### config.mk
export PLATFORM = asap7
export DESIGN_NAME = sr_cmd_gen
export DESIGN_NICKNAME = d
export VERILOG_FILES = /design/src/rtl/sr_cmd_gen.sv
export SDC_FILE = /design/constraint.sdc
export NUM_CORES = 1
export LEC_CHECK = 0
export BUFFER_PORTS_ARGS = -buffer_cell BUFx2_ASAP7_75t_R
export CAP_MARGIN = 0
export CORE_MARGIN = 1.5
export CORE_UTILIZATION = 57
export CORNER = TC
export DETAILED_ROUTE_END_ITERATION = 6
export MAX_ROUTING_LAYER = M5
export PLACE_DENSITY = 0.79
export RECOVER_POWER = 50
export SKIP_LAST_GASP = 1
export SLEW_MARGIN = 20
export SYNTH_ARGS = -nofsm -noshare
export SYNTH_HDL_FRONTEND = slang
export SYNTH_SLANG_ARGS = --single-unit
### constraint.sdc
# times in ps, capacitances in fF
create_clock -name clk -period 270 [get_ports clk]
set_clock_uncertainty 10 [all_clocks]
set_input_delay 40.5 -clock clk [delete_from_list [all_inputs] [get_ports clk]]
set_output_delay 40.5 -clock clk [all_outputs]
set_load 2 [all_outputs]
### src/rtl/sr_cmd_gen.sv
// ---------------------------------------------------------------------------
// sr_cmd_gen
//   Command stage for an SR flip-flop. Two raw, bouncy request lines are
//   synchronized and debounced. Each clean rising edge becomes a sticky
//   request. The requests are then issued as fixed-width s / r pulses that
//   never overlap. A shadow copy of the flip-flop state is kept so that a
//   command which would not change q can be dropped.
//
//   Handshake: there is no valid/ready pair. A request is accepted when its
//   sticky pending flag is set, and it is consumed only in IDLE. One request
//   per channel can be held; repeats of the same request merge into it.
//
// Ports
//   clk       in   rising-edge clock
//   rst_n     in   asynchronous active-low reset
//   set_btn   in   raw asynchronous set request, active high
//   clr_btn   in   raw asynchronous clear request, active high
//   s         out  set command to flip-flop (registered)
//   r         out  reset command to flip-flop (registered)
//   busy      out  high whenever the FSM is not IDLE
//   conflict  out  one-cycle pulse when simultaneous set+clear are dropped
//   q_model   out  shadow of flip-flop q
//   q_valid   out  shadow is known (a command was issued since reset)
// ---------------------------------------------------------------------------
module sr_cmd_gen #(
  parameter int DEBOUNCE = 4,
  parameter int PULSE_W  = 2,
  parameter int GAP      = 2,
  parameter int SUPPRESS = 1
) (
  input  logic clk,
  input  logic rst_n,
  input  logic set_btn,
  input  logic clr_btn,
  output logic s,
  output logic r,
  output logic busy,
  output logic conflict,
  output logic q_model,
  output logic q_valid
);

  localparam int CW   = (DEBOUNCE > 1) ? $clog2(DEBOUNCE) : 1;
  localparam int MAXW = (PULSE_W > GAP) ? PULSE_W : GAP;
  localparam int TW   = $clog2(MAXW + 1);

  typedef enum logic [1:0] {
    S_IDLE    = 2'd0,
    S_DRIVE_S = 2'd1,
    S_DRIVE_R = 2'd2,
    S_GAP     = 2'd3
  } state_t;

  // Channel 0 is set, channel 1 is clear.
  logic [1:0]    raw;
  logic [1:0]    sync1;
  logic [1:0]    sync2;
  logic [1:0]    deb;
  logic [1:0]    deb_d;
  logic [CW-1:0] cnt [2];
  logic [1:0]    rise;

  state_t        state;
  logic [TW-1:0] tcnt;
  logic          set_pend;
  logic          clr_pend;
  logic          take_set;
  logic          take_clr;
  logic          suppress_set;
  logic          suppress_clr;

  assign raw  = {clr_btn, set_btn};
  assign rise = deb & ~deb_d;

  // Synchronizer and debounce. The counter restarts whenever the
  // synchronized level moves. This means only an uninterrupted run that
  // differs from the debounced level can flip it.
  always_ff @(posedge clk or negedge rst_n) begin
    if (!rst_n) begin
      sync1 <= '0;
      sync2 <= '0;
      deb   <= '0;
      deb_d <= '0;
      for (int i = 0; i < 2; i++) cnt[i] <= '0;
    end else begin
      sync1 <= raw;
      sync2 <= sync1;
      deb_d <= deb;
      for (int i = 0; i < 2; i++) begin
        if ((sync1[i] != sync2[i]) || (sync2[i] == deb[i])) begin
          cnt[i] <= '0;
        end else if (cnt[i] == CW'(DEBOUNCE - 1)) begin
          deb[i] <= sync2[i];
          cnt[i] <= '0;
        end else begin
          cnt[i] <= cnt[i] + 1'b1;
        end
      end
    end
  end

  // IDLE consumes every pending flag it sees. When both are set, both are
  // consumed, and they produce a conflict pulse instead of a command.
  always_comb begin
    take_set     = (state == S_IDLE) && set_pend;
    take_clr     = (state == S_IDLE) && clr_pend;
    suppress_set = (SUPPRESS != 0) && q_valid && q_model;
    suppress_clr = (SUPPRESS != 0) && q_valid && !q_model;
  end

  // Pending flags: a new rising edge wins over a consume in the same cycle.
  // This way a request is never lost.
  always_ff @(posedge clk or negedge rst_n) begin
    if (!rst_n) begin
      set_pend <= 1'b0;
      clr_pend <= 1'b0;
    end else begin
      set_pend <= (set_pend && !take_set) || rise[0];
      clr_pend <= (clr_pend && !take_clr) || rise[1];
    end
  end

  // Command FSM with registered outputs and the shadow state.
  always_ff @(posedge clk or negedge rst_n) begin
    if (!rst_n) begin
      state    <= S_IDLE;
      tcnt     <= '0;
      s        <= 1'b0;
      r        <= 1'b0;
      busy     <= 1'b0;
      conflict <= 1'b0;
      q_model  <= 1'b0;
      q_valid  <= 1'b0;
    end else begin
      conflict <= 1'b0;

      // The flip-flop samples s/r on this same edge, so the shadow follows
      // the registered command values.
      if (s) begin
        q_model <= 1'b1;
        q_valid <= 1'b1;
      end else if (r) begin
        q_model <= 1'b0;
        q_valid <= 1'b1;
      end

      case (state)
        S_IDLE: begin
          tcnt <= '0;
          if (set_pend && clr_pend) begin
            conflict <= 1'b1;
          end else if (set_pend) begin
            if (!suppress_set) begin
              state <= S_DRIVE_S;
              s     <= 1'b1;
              busy  <= 1'b1;
            end
          end else if (clr_pend) begin
            if (!suppress_clr) begin
              state <= S_DRIVE_R;
              r     <= 1'b1;
              busy  <= 1'b1;
            end
          end
        end
        S_DRIVE_S, S_DRIVE_R: begin
          if (tcnt == TW'(PULSE_W - 1)) begin
            state <= S_GAP;
            s     <= 1'b0;
            r     <= 1'b0;
            tcnt  <= '0;
          end else begin
            tcnt <= tcnt + 1'b1;
          end
        end
        S_GAP: begin
          if (tcnt == TW'(GAP - 1)) begin
            state <= S_IDLE;
            busy  <= 1'b0;
            tcnt  <= '0;
          end else begin
            tcnt <= tcnt + 1'b1;
          end
        end
        default: begin
          state <= S_IDLE;
          s     <= 1'b0;
          r     <= 1'b0;
          busy  <= 1'b0;
          tcnt  <= '0;
        end
      endcase
    end
  end

endmodule

Word level (Yosys, flattened, before mapping)
Cells that the tools add are included.
- flip-flop bits (word level): 24
- latch bits: 0
- memory bits (writable): 0
- bits in read-only memories: 0
- output and inout port bits: 6
- logic and storage cells: 104
- memories: 0
- add/sub/neg operators: 3
- multipliers: 0
- divide/modulo/power cells: 0
- magnitude comparators: 0
- equality and inequality tests: 21
- shifts and indexed selects: 0
- muxes and demuxes: 33
- bitwise logic cells: 4
- reductions and logical operators: 26
- operators with widths (kind ; count):
    2-bit 2-to-1 mux ; 12
    6-bit AND reduction ; 3
    1-bit 2-to-1 mux ; 16
    2-bit != test, second input constant ; 8
    3-bit != test, second input constant ; 3
    2-bit == test, second input constant ; 4
    1-bit logical AND ; 7
    2-bit by 1-bit adder with 2-bit output, second input constant ; 3
    1-bit case mux with 2 select lines ; 3
    2-bit case mux with 3 select lines ; 1
    2-bit nonzero test ; 3
    5-bit AND reduction ; 1
    2-bit by 1-bit == test with 1-bit output, second input constant ; 2
    1-bit logical OR ; 4
    2-bit case mux with 2 select lines ; 1
    2-bit AND reduction ; 2
    1-bit logical NOT ; 3
    3-bit OR reduction ; 1
    2-bit bitwise AND ; 1
    1-bit == test ; 2
    2-bit logical NOT ; 1
    1-bit != test ; 2
    1-bit inverter ; 2
    2-bit inverter ; 1
    2-bit OR reduction ; 1

Depth between registers and ports, before layout
Gate-level depths: netlist of the first run.
- word-level depth: 7
- gate-level depth with buffers: 5
- gate-level depth less buffers: 4

Worst setup path after synthesis of the first run
Ideal clock, no wire load.
- path type: register -> register
- from: register state[1]
- to: register busy
- setup time: 8.4 ps
- arrival time: 184.0 ps
- slack: 67.6 ps
- stages on the path, launching flop included: 5
- buffers on the path: 0
- period minus slack after synthesis: 202.4 ps
- cells stage by stage: DFFASRHQNx1 -> NAND2x2 -> OR3x1 -> OA211x2 -> AO21x2
- longest elaborated chain between the ends: 3
- elaborated cells on any way between the ends: 10
- ends and longest elaborated chain (element ; RTL line ; source):
    start, declared ; 63 ; state_t state;
    start signal, assigned ; 126 ; state <= S_IDLE;
    start signal, assigned ; 154 ; state <= S_DRIVE_S;
    start signal, assigned ; 160 ; state <= S_DRIVE_R;
    2-bit == test or 2-bit logical NOT (tied branches) ; 147 ; case (state)
    2-bit != test (no source line) (tied with other cells) ; n/a ;
    6-bit AND reduction (no source line) ; n/a ;
    end signal, assigned ; 156 ; busy <= 1'b1;
    end signal, assigned ; 162 ; busy <= 1'b1;
    end signal, assigned ; 179 ; busy <= 1'b0;
    end, declared ; 37 ; output logic busy,
Parallel ways exist; a longest one is shown, timed or not.
A chain may end at the register's enable or synchronous reset.

Final worst setup path of the first run
- from: register state[0]
- to: register busy
Same word-level chain as after synthesis.

==> summary.log, run 1 <==
[timing] fmax 4.37 GHz
[cts] clock tree from TritonCTS done
[synth] synthesized area per cell 0.165 µm²
[finish] proportion of layout cells with a drive suffix above 1 27.1%
[cts] CTS resizes 0
[power_and_ir_drop] Pwr per Cell Area 14,300 nW/µm²
[power_and_ir_drop] leak pwr 0.0108 µW
[timing] Worst Max-Slew Pin Slew 102 ps
[worst_setup_path] critical path data arrival time 268 ps
[cts] cell at the root of the clock tree BUFx2
[outcome] result of the run complete, no violations
[die] die area 65.2 µm²
[worst_setup_path] setup slack on the worst flop-to-flop path 41 ps
[route] via density per instance 5.45
[finish] area of the multi-input gates 4.61 µm²
[synth] largest family of logic cells by synthesized area simple AND/OR/NAND/NOR gates
[placement] final weighted congestion in routability-driven placement 0.516
[cts] Reg clk slew, reported paths 41 ps
[finish] area used by sequential logic in the layout 9.10 µm²
[die] Die Y-Extent 8.08 µm
[die] IO Pins 10
[synth] share of synthesized cell area in full adder, half adder and majority cells 0%
[cts] number of buffers created by CTS 3
[finish] post-layout net count 134
[placement] Placement Setup Slack 47.4 ps
[synth] XOR/XNOR share of the synthesized area 2.18%
[route] remaining routing DRC violations 0
[die] Die X-Extent 8.08 µm
[finish] filler cell count 129
[placement] Detail Placement HPWL 171 µm
[hold_path] Tightest Hold Check Type in -> async
[route] drt first-iter violations 16
[timing] final number of hold-violating endpoints 0
[worst_setup_path] critical path class reg -> reg
[finish] top library cells by usage in the layout, fill and taps aside DFFASRHQNx1 (24), TIEHIx1 (24), INVx1 (18), BUFx2 (17), OR3x1 (9)
[die] placeable core region 24.4 µm²
[route] wire length reported by the detailed router 216 µm
[worst_setup_path] kind of capture point of the worst setup path flop
[timing] number of max-slew violations in the final report 0
[job] total of max-cap violations 0
[grt] first-pass GRT wire length 375 µm
[timing] part of the cycle the worst path needs 84.8%
[grt] overall overflow remaining after global route 0
[synth] Yosys cell types 21
[cts] H-tree lvl count 1
[timing] tightest slew margin relative to the limit 68.3%
[worst_setup_path] Reg2Reg Launch Point state[0]$_DFFE_PN0P_
[cts] setup bufs post-CTS 0
[grt] pin count of the biggest net entering global routing 25
[synth] complex-gate fraction of the synthesized area 13.9%
[synth] count of warnings emitted by yosys 1
[route] via count 899
[timing] post-layout min period 229 ps
[worst_setup_path] reg-to-reg endpoint busy$_DFFE_PN0P_
[synth] Cell Area, Synth 14.7 µm²
[finish] Syn-to-layout area delta 21.9%
[grt] total global routing track utilization 5.82%
[worst_setup_path] data required time at the worst endpoint 308 ps
[finish] antenna cells 0
[synth] sequential element share of the synthesized area 62.0%
[synth] area share of and/or/nand/nor cells after synthesis 15.3%
[worst_setup_path] Critical Path Start Type flop
[worst_setup_path] crit-path max FO 7
[timing] setup repair after global routing missed its margin no
[synth] synthesis-stage register bit count 24
[route] remaining antenna violation count 0
[worst_setup_path] length in cells of the worst reg-to-reg path 4
[timing] worst setup slack after layout 40.9 ps
[placement] total of buffers placed on input and output ports 9
[route] WL per Instance 1.31 µm
[route] length of the first detailed-routing pass in iterations 2
[power_and_ir_drop] peak supply drop 6.01 mV
[grt] number of global-route vias before repair 885
[cts] maximum buffer depth of the clock tree 2
[timing] Setup violations, final 0
[timing] accumulated negative setup slack 0 ps
[synth] synthesized instance count 89
[die] Initial Utilization 60.2%
[cts] CTS Sinks 24
[die] floorplan row count 18
[cts] clock latency on the worst-skew pair 50 ps
through the flow:
step | std cells | utilization [%] | power [µW] | cell area [µm²] | hold slack [ps]
after floorplan | 112 | - | 200 | 15.7 | 9.34
after global placement | 156 | 70.7 | 211 | 17.2 | 36.0
after detailed placement | 156 | 70.7 | 214 | 17.2 | 36.0
after CTS | 165 | 73.4 | 257 | 17.9 | 3.77
after global routing | 165 | 73.4 | 266 | 17.9 | 2.22
final | 165 | 73.4 | 256 | 17.9 | 1.84
flip-flops by register name (all words and copies together), names as in the netlist:
register,cells
cnt,4
deb,2
deb_d,2
state,2
sync1,2
sync2,2
tcnt,2
busy,1
clr_pend,1
conflict,1
q_model,1
q_valid,1
r,1
s,1
set_pend,1
power breakdown:
| group | switching (µW) | internal, µW |
|---|---|---|
| Clock | 31.9 | 13.1 |
| Combinational | 40.4 | 41.0 |
| Sequential | 22.1 | 108 |
cells by family after synthesis:
logic type	count (synthesis)
other	1
xor gates and xnor gates	2
and+or+nand+nor	24
DFF	24
AOI/OAI and AO/OA	19
buffers and inverters	19
cells in the mapped netlist (all sizes together):
library cell	count	area (µm²)
AND2	6	0.525
AND3	2	0.175
AO21	5	0.452
AO22	2	0.262
AO32	2	0.233
AOI21	2	0.233
BUF	1	0.146
DFFASRHQN	24	9.10
INV	18	0.787
NAND2	4	0.408
NOR2	1	0.0875
NOR3	1	0.160
OA21	5	0.510
OA211	2	0.233
OAI21	1	0.117
OR3	9	0.787
OR4	1	0.102
TIEHI	1	0.0437
XOR2	2	0.321
worst max-delay path by stage:
| stage | endpoint | start |
|---|---|---|
| after detailed placement | busy$_DFFE_PN0P_ | state[0]$_DFFE_PN0P_ |
| after global placement | busy$_DFFE_PN0P_ | state[0]$_DFFE_PN0P_ |
| after floorplan | busy$_DFFE_PN0P_ | state[1]$_DFFE_PN0P_ |
| after CTS | busy$_DFFE_PN0P_ | state[0]$_DFFE_PN0P_ |
| final | busy$_DFFE_PN0P_ | state[0]$_DFFE_PN0P_ |
| after global routing | busy$_DFFE_PN0P_ | state[0]$_DFFE_PN0P_ |
worst max-delay path, cell delays in order (launching register included):
cell,delay (ps)
DFFASRHQNx1,94
NAND2x2,23
OR3x1,35
OA211x2,39
AO21x2,26
layout make-up:
class	instances	area share, %
flip-flops and latches	24	50.8
multi-input cells	45	25.7
well taps	36	5.86
tie cells	24	5.86
repair buffers	14	5.70
inverters	18	4.40
clock buffers	3	1.22
clock inverters	1	0.407
timing repair:
action                                  in CTS  in global routing
hold buffers                                 5                  0
endpoints found under the setup margin       0                  0
hold endpoints to repair                    26                  0
per-layer routing:
metal  wire length (µm)  global-route usage (%)  up-vias
M7                    0                       -        -
M2                   75                    8.33      514
M5                    8                    2.14        0
M4                   12                    1.80        9
M1                    -                       -      343
M6                    0                       -        0
M3                  119                    9.52       33
(Power assumes the default switching activity.)
==> run 2, diff against run 1 <==
- CORE_UTILIZATION: 57 -> 52
- PLACE_DENSITY: 0.79 -> 0.76
- clock period: 270 -> 210 ps (I/O delays scaled with it)
==> run 2 against run 1 <==
Net effect:
- sequential power up 27%
- routed wire length up 1.4%
- global-route usage about the same
- die area up 6.0%
- critical endpoint unchanged
- clock power up 29%
- via count up 1.4%
==> summary.log, run 2 (synthesized netlist as in run 1, its figures left out) <==
[outcome] result of the run complete, no violations
[timing] Setup violations, final 0
[timing] post-layout min period 207 ps
[worst_setup_path] Critical Path Start Type flop
[grt] total global routing track utilization 5.78%
[finish] Syn-to-layout area delta 27.0%
[power_and_ir_drop] Pwr per Cell Area 18,500 nW/µm²
[finish] top library cells by usage in the layout, fill and taps aside DFFASRHQNx1 (24), TIEHIx1 (24), BUFx2 (19), INVx1 (17), OR3x1 (9)
[power_and_ir_drop] leak pwr 0.0118 µW
[worst_setup_path] buffer and inverter count on the worst path 0
[grt] number of global-route vias before repair 900
[die] floorplan row count 19
[placement] final weighted congestion in routability-driven placement 0.525
[timing] setup repair after global routing missed its margin yes
[worst_setup_path] cells along the critical path NAND2x2, OR3x1, OA211x2, AO21x2
[route] total M3 wirelength after detailed routing 119 µm
[route] WL per Instance 1.25 µm
[die] Initial Utilization 54.1%
[finish] proportion of layout cells with a drive suffix above 1 32.1%
[worst_setup_path] length in cells of the worst reg-to-reg path 4
[timing] accumulated negative setup slack 0 ps
[placement] Placement Setup Slack 2.17 ps
[cts] CTS Sinks 24
[route] drt first-iter violations 4
[die] IO Pins 10
[job] total of max-cap violations 0
[timing] part of the cycle the worst path needs 98.5%
[timing] Worst Max-Slew Pin Slew 110 ps
[die] Die X-Extent 8.31 µm
[timing] number of max-slew violations in the final report 0
[finish] post-layout net count 142
[grt] first-pass GRT wire length 397 µm
[finish] non-filler instance count after layout 175
[cts] clock latency on the worst-skew pair 50 ps
[grt] pin count of the biggest net entering global routing 25
[power_and_ir_drop] switching power summed over all nets 124 µW
[cts] clock tree from TritonCTS done
[worst_setup_path] data required time at the worst endpoint 251 ps
[power_and_ir_drop] net switching share of the total power 35.8%
[cts] maximum buffer depth of the clock tree 2
[finish] antenna cells 0
[worst_setup_path] critical path's top delay family flip-flops
[cts] cell at the root of the clock tree BUFx2
[cts] number of buffers created by CTS 3
[worst_setup_path] crit-path max FO 5
[power_and_ir_drop] relative contribution of the clock network to total power 16.8%
[route] length of the first detailed-routing pass in iterations 2
[worst_setup_path] kind of capture point of the worst setup path flop
[route] wire length on M4 17 µm
[power_and_ir_drop] peak supply drop 10.8 mV
[power_and_ir_drop] combinational fraction of design power 35.4%
[route] via count 912
[timing] worst setup slack after layout 3.15 ps
[die] placeable core region 27.1 µm²
[worst_setup_path] setup slack on the worst flop-to-flop path 3 ps
[route] remaining antenna violation count 0
[worst_setup_path] critical path data arrival time 248 ps
[route] remaining routing DRC violations 0
[route] detailed-routing wirelength on M2 77 µm
[worst_setup_path] biggest cell delay along the critical path 86 ps
[die] Die Y-Extent 8.31 µm
[worst_setup_path] Reg2Reg Launch Point state[1]$_DFFE_PN0P_
[hold_path] Tightest Hold Check Type in -> async
[route] via density per instance 5.21
[power_and_ir_drop] fraction of power consumed by sequential logic 47.7%
[worst_setup_path] critical path startpoint state[1]$_DFFE_PN0P_
[finish] max reg flops 4
[placement] Detail Placement HPWL 163 µm
[route] wire length reported by the detailed router 219 µm
[power_and_ir_drop] P_int 222 µW
[worst_setup_path] critical path class reg -> reg
[worst_setup_path] reg-to-reg endpoint busy$_DFFE_PN0P_
[worst_setup_path] slowest stage cell on the critical path DFFASRHQNx1
[timing] tightest slew margin relative to the limit 65.6%
[die] die area 69.1 µm²
[timing] WHS 5.42 ps
[finish] most flop-heavy register cnt
[timing] final number of hold-violating endpoints 0
[cts] H-tree lvl count 1
[grt] overall overflow remaining after global route 0
[placement] total instance count after detailed placement 160
[timing] fmax 4.83 GHz
[placement] total of buffers placed on input and output ports 9
[cts] Reg clk slew, reported paths 43 ps
run 2: cell count changes in the layout (fill, tap and decap cells not counted):
| cell | change |
|---|---|
| BUFx2 | +2 |
| BUFx3 | +6 |
| INVx2 | +1 |
| INVx1 | -1 |
run 2: layout make-up:
class / count / area, µm²
Sequential cell: 24 / 9.10
Clock inverter: 1 / 0.0729
Tie cell: 24 / 1.05
Timing Repair Buffer: 22 / 1.69
Tap cell: 38 / 1.11
Inverter: 18 / 0.802
Fill cell: 137 / 8.50
Clock buffer: 3 / 0.219
Multi-Input combinational cell: 45 / 4.61
run 2: repair_timing:
item / CTS / global route
hold buffers: 8 / 0
setup endpoints to repair: 1 / 7
pin swaps: 0 / 2
hold endpoints to repair: 26 / 0
setup buffers: 1 / 2
cloned: 0 / 0
gates resized for setup: 0 / 2
run 2: metal layers:
| metal | track usage, % | vias up | share of wire, % |
|---|---|---|---|
| M2 | 9.01 | 500 | 35 |
| M7 | - | - | 0 |
| M3 | 9.56 | 47 | 54 |
| M5 | 1.34 | 0 | 1.8 |
| M4 | 1.62 | 6 | 7.8 |
| M1 | - | 359 | - |
| M6 | - | 0 | 0 |
run 2: metrics by stage:
stage               area (µm²)  util (%)  total power, µW
floorplan                 15.7         -              257
global placement          17.5      64.4              278
detailed placement        17.5      64.4              280
CTS                       18.4      67.9              342
global route              18.6      68.7              359
finish                    18.6      68.7              345
run 2: how the worst max path moves through the flow:
stage / to / slack [ps] / cells after the start
finish: busy$_DFFE_PN0P_ / 3 / 4
global route: s$_DFFE_PN0P_ / -3 / 4
CTS: q_model / 2 / 2
detailed placement: r$_DFFE_PN0P_ / 2 / 4
global placement: busy$_DFFE_PN0P_ / 5 / 4
floorplan: busy$_DFFE_PN0P_ / 8 / 4
run 2: worst register-to-register path, stage delays in order, from the launching register on:
cell and delay, ps:
DFFASRHQNx1 86, NAND2x2 16, OR3x1 33, OA211x2 39, AO21x2 26
run 2: power by group through the flow:
stage / registers, µW / logic, µW / clock network, µW
2_1_floorplan: 162 / 94.4 / 0
3_3_place_gp: 169 / 109 / 0
3_5_place_dp: 170 / 111 / 0
4_1_cts: 165 / 118 / 59.0
5_1_grt: 167 / 129 / 62.7
6_report: 165 / 122 / 58.1
==> run 3, diff against run 2 <==
- PLACE_DENSITY: 0.76 -> 0.78
==> run 3 against run 2 <==
Net effect:
- the run now ends with setup timing unresolved
- critical path type unchanged
- largest power group unchanged
- via count is 1.9% lower
- highest routed layer unchanged
- clock power is 19% higher
- global-route usage is 0.22 points lower
==> summary.log, run 3 (synthesized netlist as in run 1, its figures left out) <==
[die] IO Pins 10
[worst_setup_path] length in cells of the worst reg-to-reg path 4
[cts] clock latency on the worst-skew pair 48 ps
[cts] CTS Sinks 24
[worst_setup_path] setup slack on the worst flop-to-flop path -0.3 ps
[cts] Reg clk slew, reported paths 38 ps
[finish] area of the multi-input gates 4.61 µm²
[timing] part of the cycle the worst path needs 100%
[die] die area 69.1 µm²
[die] Die Y-Extent 8.31 µm
[finish] Syn-to-layout area delta 27.0%
[grt] overall overflow remaining after global route 0
[route] drt first-iter violations 31
[cts] clock tree from TritonCTS done
[timing] Setup violations, final 1
[route] length of the first detailed-routing pass in iterations 3
[cts] number of buffers created by CTS 3
[power_and_ir_drop] Pwr per Cell Area 19,100 nW/µm²
[worst_setup_path] critical path data arrival time 246 ps
[power_and_ir_drop] leak pwr 0.0117 µW
[timing] Worst Max-Slew Pin Slew 101 ps
[placement] Detail Placement HPWL 175 µm
[finish] post-layout net count 141
[finish] proportion of layout cells with a drive suffix above 1 31.6%
[timing] number of max-slew violations in the final report 0
[outcome] failing checks setup timing
[route] detailed-routing wirelength on M2 85 µm
[placement] total of buffers placed on input and output ports 9
[finish] share of the core filled with cells 68.7%
[route] WL per Instance 1.29 µm
[finish] antenna cells 0
[job] total of max-cap violations 0
[route] via count 895
[hold_path] Tightest Hold Check Type in -> async
[cts] cell at the root of the clock tree BUFx2
[finish] Final Cell Area 18.6 µm²
[die] Die X-Extent 8.31 µm
[worst_setup_path] reg-to-reg endpoint s$_DFFE_PN0P_
[worst_setup_path] crit-path max FO 5
[grt] number of global-route vias before repair 857
[timing] WHS 10.6 ps
[placement] area of placed instances 17.6 µm²
[finish] filler cell count 150
[timing] final number of hold-violating endpoints 0
[worst_setup_path] data required time at the worst endpoint 245 ps
[finish] top library cells by usage in the layout, fill and taps aside DFFASRHQNx1 (24), TIEHIx1 (24), BUFx2 (20), INVx1 (17), OR3x1 (9)
[die] placeable core region 27.1 µm²
[finish] most flop-heavy register cnt
[grt] first-pass GRT wire length 376 µm
[route] remaining routing DRC violations 0
[timing] fmax 4.76 GHz
[timing] tightest slew margin relative to the limit 68.5%
[finish] area used by sequential logic in the layout 9.10 µm²
[placement] final weighted congestion in routability-driven placement 0.523
[worst_setup_path] Reg2Reg Launch Point state[0]$_DFFE_PN0P_
[outcome] result of the run finished with violations
[worst_setup_path] critical path class reg -> reg
[cts] H-tree lvl count 1
[timing] accumulated negative setup slack -0.253 ps
[route] total M3 wirelength after detailed routing 122 µm
[route] remaining antenna violation count 0
[power_and_ir_drop] peak supply drop 10.7 mV
[finish] max reg flops 4
[route] via density per instance 5.14
[worst_setup_path] Critical Path Start Type flop
[timing] post-layout min period 210 ps
[timing] worst setup slack after layout -0.253 ps
[power_and_ir_drop] power after layout 355 µW
[grt] total global routing track utilization 5.56%
[timing] setup repair after global routing missed its margin yes
[grt] pin count of the biggest net entering global routing 25
[die] floorplan row count 19
[route] wire length reported by the detailed router 225 µm
[worst_setup_path] kind of capture point of the worst setup path flop
[cts] maximum buffer depth of the clock tree 2
[die] Initial Utilization 54.1%
[route] wire length on M4 15 µm
==> run 3: changes by cell type in the layout (fill, tap and decap cells not counted) <==
cell	before	now
BUFx2	19	20
BUFx3	6	4
BUFx8	0	1
INVx3	1	0
==> run 3: power breakdown <==
part           internal (µW)  switching (µW)  total, µW  leakage, µW
clock network           30.8            38.2       68.9     0.000443
registers                139            26.0        165      0.00410
logic                   65.0            56.7        122      0.00718
==> run 3: metal layers <==
layer | share of wire, % | track usage [%] | up-vias
M7 | 0 | - | -
M6 | 0 | - | 0
M5 | 0.89 | 1.10 | 0
M4 | 6.7 | 1.38 | 5
M3 | 54 | 9.06 | 38
M2 | 38 | 9.17 | 495
M1 | - | - | 357
==> run 3: area by class of cell <==
| class | count | share of cell area, % |
|---|---|---|
| tie | 24 | 5.63 |
| multi-input combinational | 45 | 24.7 |
| timing repair buffer | 21 | 8.52 |
| sequential | 24 | 48.8 |
| clock buffer | 4 | 2.11 |
| tap | 38 | 5.94 |
| inverter | 18 | 4.30 |
==> run 3: worst max-delay path: stages, from the launching register on <==
cell and delay (ps):
DFFASRHQNx1 86, BUFx3 31, NOR2x1 10, OR4x1 39, AO32x1 31
==> run 3: worst max path at each step <==
stage	startpoint	end	depth (start not counted)
4_1_cts	state[0]$_DFFE_PN0P_	s$_DFFE_PN0P_	4
2_1_floorplan	state[1]$_DFFE_PN0P_	busy$_DFFE_PN0P_	4
3_3_place_gp	state[0]$_DFFE_PN0P_	r$_DFFE_PN0P_	4
5_1_grt	state[0]$_DFFE_PN0P_	s$_DFFE_PN0P_	4
6_report	state[0]$_DFFE_PN0P_	s$_DFFE_PN0P_	4
3_5_place_dp	state[0]$_DFFE_PN0P_	r$_DFFE_PN0P_	4
==> run 3: metrics by stage <==
stage | instances | setup WS, ps
2_1_floorplan | 112 | 7.62
3_3_place_gp | 161 | 7.80
3_5_place_dp | 161 | 3.66
4_1_cts | 173 | 0.293
5_1_grt | 174 | -1.44
6_report | 174 | -0.253
==> run 3: timing repair <==
item,CTS,global route
resized for setup,0,1
hold buffers,8,0
endpoints found under the setup margin,0,4
endpoints found under the hold margin,26,0
setup buffers,0,1
